==> src/rtl/rx_phase_sched.sv <==
// rtl/rx_phase_sched.sv - strobe-aligned NCO phase-word update scheduler
// Queues host phase writes and applies them to per-channel registers on sample boundaries.
module rx_phase_sched #(
   parameter int NRX   = 4,
   parameter int DEPTH = 4,
   // One spare bit so out-of-range targets can be written and flagged.
   localparam int RXW  = $clog2(NRX) + 1
) (
   input  logic                 clk_i,
   input  logic                 rst_ni,
   input  logic                 wr_valid_i,
   output logic                 wr_ready_o,
   input  logic [RXW-1:0]       wr_rx_i,
   input  logic [31:0]          wr_phi_i,
   input  logic                 sample_stb_i,
   input  logic                 hold_i,
   output logic [32*NRX-1:0]    phi_o,
   output logic [NRX-1:0]       upd_o,
   output logic                 pending_o,
   output logic                 err_o
);
   localparam int AW = (DEPTH > 1) ? $clog2(DEPTH) : 1;
   localparam int CW = AW + 1;

   typedef enum logic {IDLE, ARM} state_t;

   state_t              state_q, state_d;
   logic [AW-1:0]       rd_ptr_q, rd_ptr_d, wr_ptr_q, wr_ptr_d;
   logic [CW-1:0]       count_q, count_d;
   logic [32*NRX-1:0]   phi_q, phi_d;
   logic [NRX-1:0]      upd_q, upd_d;
   logic                err_q, err_d;
   logic                rdy_q, rdy_d;

   logic [RXW-1:0]      rx_mem  [DEPTH];
   logic [31:0]         phi_mem [DEPTH];

   logic                push, apply, pair, h_ok;
   logic [1:0]          pop_n;
   logic [RXW-1:0]      h_rx, s_rx;
   logic [31:0]         h_phi, s_phi;

   always_comb begin
      state_d  = state_q;
      h_rx     = rx_mem[rd_ptr_q];
      h_phi    = phi_mem[rd_ptr_q];
      s_rx     = rx_mem[rd_ptr_q + AW'(1)];
      s_phi    = phi_mem[rd_ptr_q + AW'(1)];
      push     = wr_valid_i && rdy_q;
      h_ok     = h_rx < RXW'(NRX);
      pair     = (count_q >= CW'(2)) && h_ok && (s_rx == (h_rx ^ RXW'(1)));
      apply    = (state_q == ARM) && sample_stb_i && !hold_i;
      pop_n    = apply ? (pair ? 2'd2 : 2'd1) : 2'd0;
      count_d  = count_q + CW'(push) - CW'(pop_n);
      rd_ptr_d = rd_ptr_q + AW'(pop_n);
      wr_ptr_d = wr_ptr_q + AW'(push);
      rdy_d    = count_d != CW'(DEPTH);
      phi_d    = phi_q;
      upd_d    = '0;
      err_d    = err_q | (apply && !h_ok);

      case (state_q)
         IDLE:    if (push) state_d = ARM;
         ARM:     if (count_d == '0) state_d = IDLE;
         default: state_d = IDLE;
      endcase

      // Head and its pair partner are distinct channels, so both writes can land together.
      for (int n = 0; n < NRX; n++) begin
         if (apply && h_rx == RXW'(n)) begin
            phi_d[32*n +: 32] = h_phi;
            upd_d[n]          = 1'b1;
         end
         if (apply && pair && s_rx == RXW'(n)) begin
            phi_d[32*n +: 32] = s_phi;
            upd_d[n]          = 1'b1;
         end
      end
   end

   always_ff @(posedge clk_i or negedge rst_ni) begin
      if (!rst_ni) begin
         state_q  <= IDLE;
         rd_ptr_q <= '0;
         wr_ptr_q <= '0;
         count_q  <= '0;
         phi_q    <= '0;
         upd_q    <= '0;
         err_q    <= 1'b0;
         rdy_q    <= 1'b0;
      end else begin
         state_q  <= state_d;
         rd_ptr_q <= rd_ptr_d;
         wr_ptr_q <= wr_ptr_d;
         count_q  <= count_d;
         phi_q    <= phi_d;
         upd_q    <= upd_d;
         err_q    <= err_d;
         rdy_q    <= rdy_d;
      end
   end

   always_ff @(posedge clk_i) begin
      if (push) begin
         rx_mem[wr_ptr_q]  <= wr_rx_i;
         phi_mem[wr_ptr_q] <= wr_phi_i;
      end
   end

   assign wr_ready_o = rdy_q;
   assign phi_o      = phi_q;
   assign upd_o      = upd_q;
   assign pending_o  = count_q != '0;
   assign err_o      = err_q;
endmodule

==> config.mk <==
export PLATFORM = ihp-sg13g2
export DESIGN_NAME = rx_phase_sched
export DESIGN_NICKNAME = d
export VERILOG_FILES = /design/src/rtl/rx_phase_sched.sv
export SDC_FILE = /design/constraint.sdc
export NUM_CORES = 1
export LEC_CHECK = 0
export BUFFER_PORTS_ARGS = -buffer_cell sg13g2_buf_2
export CORE_UTILIZATION = 30
export DETAILED_ROUTE_END_ITERATION = 10
export GPL_ROUTABILITY_DRIVEN = 0
export GPL_TIMING_DRIVEN = 0
export SETUP_SLACK_MARGIN = 0.2
export SLEW_MARGIN = 20
export SYNTH_ARGS = -nofsm -noshare
export SYNTH_HDL_FRONTEND = slang
export SYNTH_SLANG_ARGS = --single-unit
export TNS_END_PERCENT = 30
==> constraint.sdc <==
create_clock -name clk_i -period 4.4 [get_ports clk_i]
set_clock_uncertainty 0.2 [all_clocks]
set_input_delay 0.88 -clock clk_i [delete_from_list [all_inputs] [get_ports clk_i]]
set_output_delay 0.88 -clock clk_i [all_outputs]
set_load 0.01 [all_outputs]
==> results by group, run 1 <==
Logic synthesis
  • Synth warn: 1
  • Synthesis-stage register bit count: 282
  • Mapped cell area: 26400 sq um
  • Unique masters post-synth: 33
  • Syn_area_per_cell: 21.3 sq um
  • Predominant post-synthesis flop cell: dfrbpq_1
  • Most frequent cell after synthesis: mux2_1
  • Top cell type's share of synthesized area: 0.524
  • Sequential share of the synthesized area: 0.524
  • Post-synth top cells: mux2_1, dfrbpq_1, a21oi_1, nor2_1, nand2_1
  • Cells taking the most area after synthesis: dfrbpq_1, mux2_1, mux4_1, a21oi_1, nor2_1
  • Synth area leader: dfrbpq_1
  • Cells after synthesis: 1237

Critical path
  • R2r startpoint: rd_ptr_q[1]
  • Crit Path Max Fanout: 8
  • Critical path type: reg2reg
  • Cells along the critical path: buf_2 -> buf_8 -> buf_1 -> buf_2 -> buf_1 -> mux2_1 -> nor3_1 -> buf_2 -> buf_1 -> a221oi_1 -> a21oi_1
  • Worst setup EP type: flop
  • Req. time, crit path: 4330 ps
  • Reg2reg end: phi_o[24]
  • Max stage delay on crit path: 520 ps
  • Worst reg2reg path depth: 11
  • Slowest CP cell: nor3_1
  • CP Launch Type: flop
  • WP data arrival: 2760 ps
  • R2r setup slk: 1570 ps

Global routing
  • First-pass GRT wire length: 104 mm
  • Remaining global-route overflow: 0
  • Vias in the first global route: 11900
  • Total track usage: 0.0855
  • Largest net degree at the start of global routing: 9
  • Initial antenna violation count: 0

Drt
  • Drc violations: 0
  • Avg WL per Cell: 42.8 microns
  • DR pass1 iterations: 5
  • Initial drt markers: 612
  • Final ANT Viol Nets: 0
  • Routed vias: 11300
  • Total length of routed wires: 73.2 mm
  • Via/cell ratio: 6.60

Hold path
  • Worst Hold Class: reg2reg
  • Hold Crit Endpoint: err_o
  • Hold depth: 1
  • Hold Path Origin: err_o

Placement
  • Port bufs: 174
  • Final HPWL DP: 57.7 mm

Floorplanning
  • Core box area: 87300 sq um
  • Starting density of the core: 0.302
  • Rows: 78
  • Tapcell Cnt: 0
  • Io pins: 175
  • Chip Width: 331 microns
  • Die area: 110000 sq um
  • Die Height: 331 microns

Clocking
  • Total CTS buffers: 45
  • Clock tree buffer depth: 3
  • H-tree depth: 3
  • CTS tree: done
  • Clock net sink count: 282
  • Later-pin clock latency in the skew report: 270 ps
  • Hold_buf cts: 0
  • CTS Root Cell: buf_16
  • Resize count post-CTS: 0
  • Number of setup buffers added after CTS: 0
  • Reg clk slew, reported paths: 30 ps

Timing
  • Final setup fails: 0
  • FMAX: 353 MHz
  • Fin crit share: 0.643
  • Max-slew violations: 0
  • Normalized max-slew margin: 0.752
  • Slew at the pin closest to its max-slew limit: 622 ps
  • Setup TNS: 0 ps
  • RSZ-0062 raised after global routing: false
  • Max-fanout violation count: 0
  • Minimum clock period: 2830 ps
  • Fin. Hold Viols: 0

Power and ir drop
  • Peak VDD IR: 5630 uV
  • Power density over the cells: 395 nW/um^2
  • Leakage Power: 3680 nW
  • Power Total: 0.0127 W

Job
  • Total of max-cap violations: 0

Finish
  • Nets: 1748
  • Area Growth Syn to Fin: 21.5%
  • Layout cell share with drive strength beyond 1: 0.157
  • Ant diodes: 0

Outcome
  • Status: finished clean
cell usage in the layout (no fill, tap or decap), drive strengths merged, types with 37 or more instances in the layout:
cell,instances
a21oi,96
tiehi,140
o21ai,37
nand2,76
nand3,39
nor2b,37
mux2,305
dfrbpq,282
inv,38
mux4,38
nor2,78
buf,443
worst max-delay path by stage:
stage                     slack [ps]  depth (start not counted)   endpoint         from
final                           1570                         11  phi_o[24]  rd_ptr_q[1]
after detailed placement        1510                         11  phi_o[29]       hold_i
after CTS                       1630                         15  phi_o[29]  rd_ptr_q[0]
after floorplan                 2290                          8  phi_o[39]       hold_i
after global placement          1170                          1  phi_o[79]       rst_ni
after global routing            1440                         11  phi_o[26]  rd_ptr_q[1]
cell type report:
| type | count | area (sq um) |
|---|---|---|
| sequential | 282 | 13800 |
| fill | 5339 | 55300 |
| tie | 140 | 1020 |
| buffer | 108 | 1060 |
| multi-input combinational | 808 | 11300 |
| clock buffer | 50 | 2270 |
| timing repair buffer | 285 | 2380 |
| inverter | 38 | 209 |
registers in the layout (all words and copies together) (netlist names):
name / cells
wr_ready_o: 1
rd_ptr_q: 2
wr_ptr_q: 2
state_q: 1
upd_o: 4
err_o: 1
phi_mem: 128
phi_o: 128
count_q: 3
rx_mem: 12
layer usage:
metal | track usage | routed length (microns)
Metal4 | 0.00384 | 3020
Metal2 | 0.196 | 35300
Metal5 | 0 | 24
Metal3 | 0.146 | 34900
critical path: cells and delay by family, from the launching register on:
kind / cells / cell delay (ps)
and+or+nand+nor: 1 / 520
muxes: 1 / 260
DFF: 1 / 170
AOI/OAI and AO/OA: 2 / 250
buffers and inverters: 7 / 1270
kinds of logic (layout without fill, tap and decap cells):
| family | count (synthesis) | in the layout | share of synthesized area |
|---|---|---|---|
| buf+inv | 146 | 481 | 0.0480 |
| flops | 282 | 282 | 0.524 |
| mux | 343 | 343 | 0.265 |
| xor+xnor | 14 | 14 | 0.00771 |
| compound gates | 174 | 174 | 0.0677 |
| simple gates | 277 | 277 | 0.0877 |
| other cells | 1 | 140 | 0.000275 |
through the flow:
stage | util | cells | instance area (sq um) | hold WS, ps | worst slack [ps]
floorplan | - | 1376 | 27400 | 91.1 | 2290
global placement | 0.332 | 1550 | 29000 | 76.2 | 1170
detailed placement | 0.341 | 1661 | 29800 | 78.3 | 1510
CTS | 0.367 | 1711 | 32000 | 90.7 | 1630
global route | 0.367 | 1711 | 32000 | 102 | 1440
finish | 0.367 | 1711 | 32000 | 84.8 | 1570
power by group:
group          total [W]  internal (W)  switching [W]
clock            0.00248       0.00165       0.000826
sequential       0.00565       0.00511       0.000540
combinational    0.00454       0.00219        0.00235
Power figures use the tool's default switching activity.
==> inputs of run 2 (changes only) <==
- clock period: 4.4 -> 2.8 ns (I/O delays scaled with it)
==> run 2 against run 1 <==
  * Power rose by 57%
  * Die area did not move
  * Sequential cell count unchanged
  * Sequential share of layout area fell by 0.066 points
  * Non-clock buffer count grew 2
  * Cell count grew 0.12%
  * Sequential power rose by 57%
  * Fmax up 12%
  * Global-route usage barely moved
  * Combinational power rose by 58%
  * Critical path depth up 1
  * Setup slack lost 1300 ps
==> results by group, run 2 (same netlist as run 1, synthesis figures left out) <==
Timing
  • Slew at the pin closest to its max-slew limit: 511 ps (was 622 ps)
  • Final setup fails: 0 (unchanged)
  • Max-slew violations: 0 (unchanged)
  • Fin. Hold Viols: 0 (unchanged)
  • Minimum clock period: 2520 ps (was 2830 ps)
  • Normalized max-slew margin: 0.796 (was 0.752)
  • Fin Hold WS: 84.9 ps (was 84.8 ps)
  • FMAX: 396 MHz (was 353 MHz)
  • Max-fanout violation count: 0 (unchanged)
  • RSZ-0062 raised after global routing: true (was false)
  • Fin crit share: 0.901 (was 0.643)

Drt
  • Initial drt markers: 618 (was 612)
  • Via/cell ratio: 6.60 (about the same)
  • Routed vias: 11300 (about the same)
  • Avg WL per Cell: 42.8 microns (about the same)
  • Total length of routed wires: 73.3 mm (was 73.2 mm)
  • Drc violations: 0 (unchanged)
  • Final ANT Viol Nets: 0 (unchanged)
  • DR pass1 iterations: 5 (unchanged)

Power and ir drop
  • Leakage Power: 3680 nW (about the same)
  • Power Total: 0.0199 W (was 0.0127 W)
  • Power density over the cells: 622 nW/um^2 (was 395 nW/um^2)
  • Peak VDD IR: 8780 uV (was 5630 uV)

Critical path
  • R2r startpoint: rd_ptr_q[0] (was rd_ptr_q[1])
  • Worst reg2reg path depth: 12 (was 11)
  • CP Launch Type: flop (unchanged)
  • R2r setup slk: 280 ps (was 1570 ps)
  • Critical path type: reg2reg (unchanged)
  • Worst setup EP type: flop (unchanged)
  • WP data arrival: 2450 ps (was 2760 ps)
  • Req. time, crit path: 2730 ps (was 4330 ps)
  • Reg2reg end: phi_o[107] (was phi_o[24])
  • Crit Path Max Fanout: 8 (unchanged)

Global routing
  • Remaining global-route overflow: 0 (unchanged)
  • First-pass GRT wire length: 104 mm (about the same)
  • Vias in the first global route: 11900 (about the same)
  • Initial antenna violation count: 0 (unchanged)
  • Largest net degree at the start of global routing: 9 (unchanged)
  • Total track usage: 0.0856 (was 0.0855)

Floorplanning
  • Core box area: 87300 sq um (unchanged)
  • Die Height: 331 microns (unchanged)
  • Io pins: 175 (unchanged)
  • Starting density of the core: 0.302 (unchanged)
  • Chip Width: 331 microns (unchanged)
  • Die area: 110000 sq um (unchanged)
  • Rows: 78 (unchanged)
  • Tapcell Cnt: 0 (unchanged)

Finish
  • Commonest non-fill, non-tap cells in the layout: mux2_1, dfrbpq_1, buf_2 (unchanged)
  • Multi-input gate area: 11300 sq um (about the same)
  • Area Growth Syn to Fin: 21.7% (was 21.5%)
  • Nets: 1750 (was 1748)
  • FF+latch area: 13800 sq um (unchanged)
  • Commonest non-fill, non-tap cell in the layout: mux2_1 (unchanged)
  • Core Util, Final: 0.367 (about the same)
  • FILL cells: 5333 (was 5339)
  • Ant diodes: 0 (unchanged)
  • Layout cell share with drive strength beyond 1: 0.166 (was 0.157)

Placement
  • Final HPWL DP: 57.7 mm (unchanged)
  • Port bufs: 174 (unchanged)

Clocking
  • Clock net sink count: 282 (unchanged)
  • H-tree depth: 3 (unchanged)
  • Later-pin clock latency in the skew report: 270 ps (about the same)
  • CTS tree: done (unchanged)
  • Total CTS buffers: 45 (unchanged)
  • CTS Root Cell: buf_16 (unchanged)
  • Reg clk slew, reported paths: 20 ps (was 30 ps)
  • Clock tree buffer depth: 3 (unchanged)

Hold path
  • Hold Path Origin: err_o (unchanged)
  • Hold Crit Endpoint: err_o (unchanged)
  • Worst Hold Class: reg2reg (unchanged)
  • Hold depth: 1 (unchanged)

Outcome
  • Status: finished clean (unchanged)

Job
  • Total of max-cap violations: 0 (unchanged)
-- run 2: cell type report --
cell class              count  share of cell area
repair buffers            287              0.0756
inverters                  38             0.00650
tie cells                 140              0.0317
clock buffers              50              0.0707
flip-flops and latches    282               0.431
plain buffers             108              0.0330
multi-input cells         808               0.352
-- run 2: worst max-delay path, cell delays in order, from the launching register on --
cell and delay [ps]:
dfrbpq_1 180, buf_8 80, buf_16 70, buf_4 80, buf_1 220, mux4_1 330, nand3_1 60, buf_1 210
buf_1 240, buf_1 340, mux2_1 240, nor2_1 60, a21oi_1 50
-- run 2: worst max path at each step --
stage | from | slack, ps | depth (start not counted) | end
global route | rd_ptr_q[0] | 160 | 12 | phi_o[107]
global placement | rst_ni | -110 | 1 | phi_o[79]
floorplan | hold_i | 1010 | 8 | phi_o[39]
finish | rd_ptr_q[0] | 280 | 12 | phi_o[107]
detailed placement | rd_ptr_q[0] | 50 | 15 | phi_o[29]
CTS | rd_ptr_q[1] | 150 | 12 | phi_o[47]
-- run 2: repair_timing --
action | in CTS | in global routing
gates resized for setup | 4 | 11
setup endpoints to repair | 44 | 116
setup buffers | 0 | 2
cloned | 0 | 0
pin swaps | 0 | 1
hold buffers | 0 | 0
-- run 2: per-stage QoR --
stage	area (sq um)	setup TNS (ps)	setup WS (ps)	cells
global route	32100	0	160	1713
floorplan	27400	0	1010	1376
detailed placement	29800	0	49.8	1661
CTS	32000	0	152	1711
finish	32100	0	277	1713
global placement	29000	-5060	-109	1550
-- run 2: where the power goes --
part / switching [W] / internal, W
clock network: 0.00129 / 0.00260
logic: 0.00371 / 0.00347
registers: 0.000851 / 0.00802
-- run 2: per-layer routing --
metal / vias to the layer above / track usage / wire length [microns]
Metal1: 5506 / - / -
Metal2: 5462 / 0.196 / 35600
Metal5: - / 0 / 117
Metal3: 329 / 0.147 / 34800
Metal4: 6 / 0.00411 / 2730
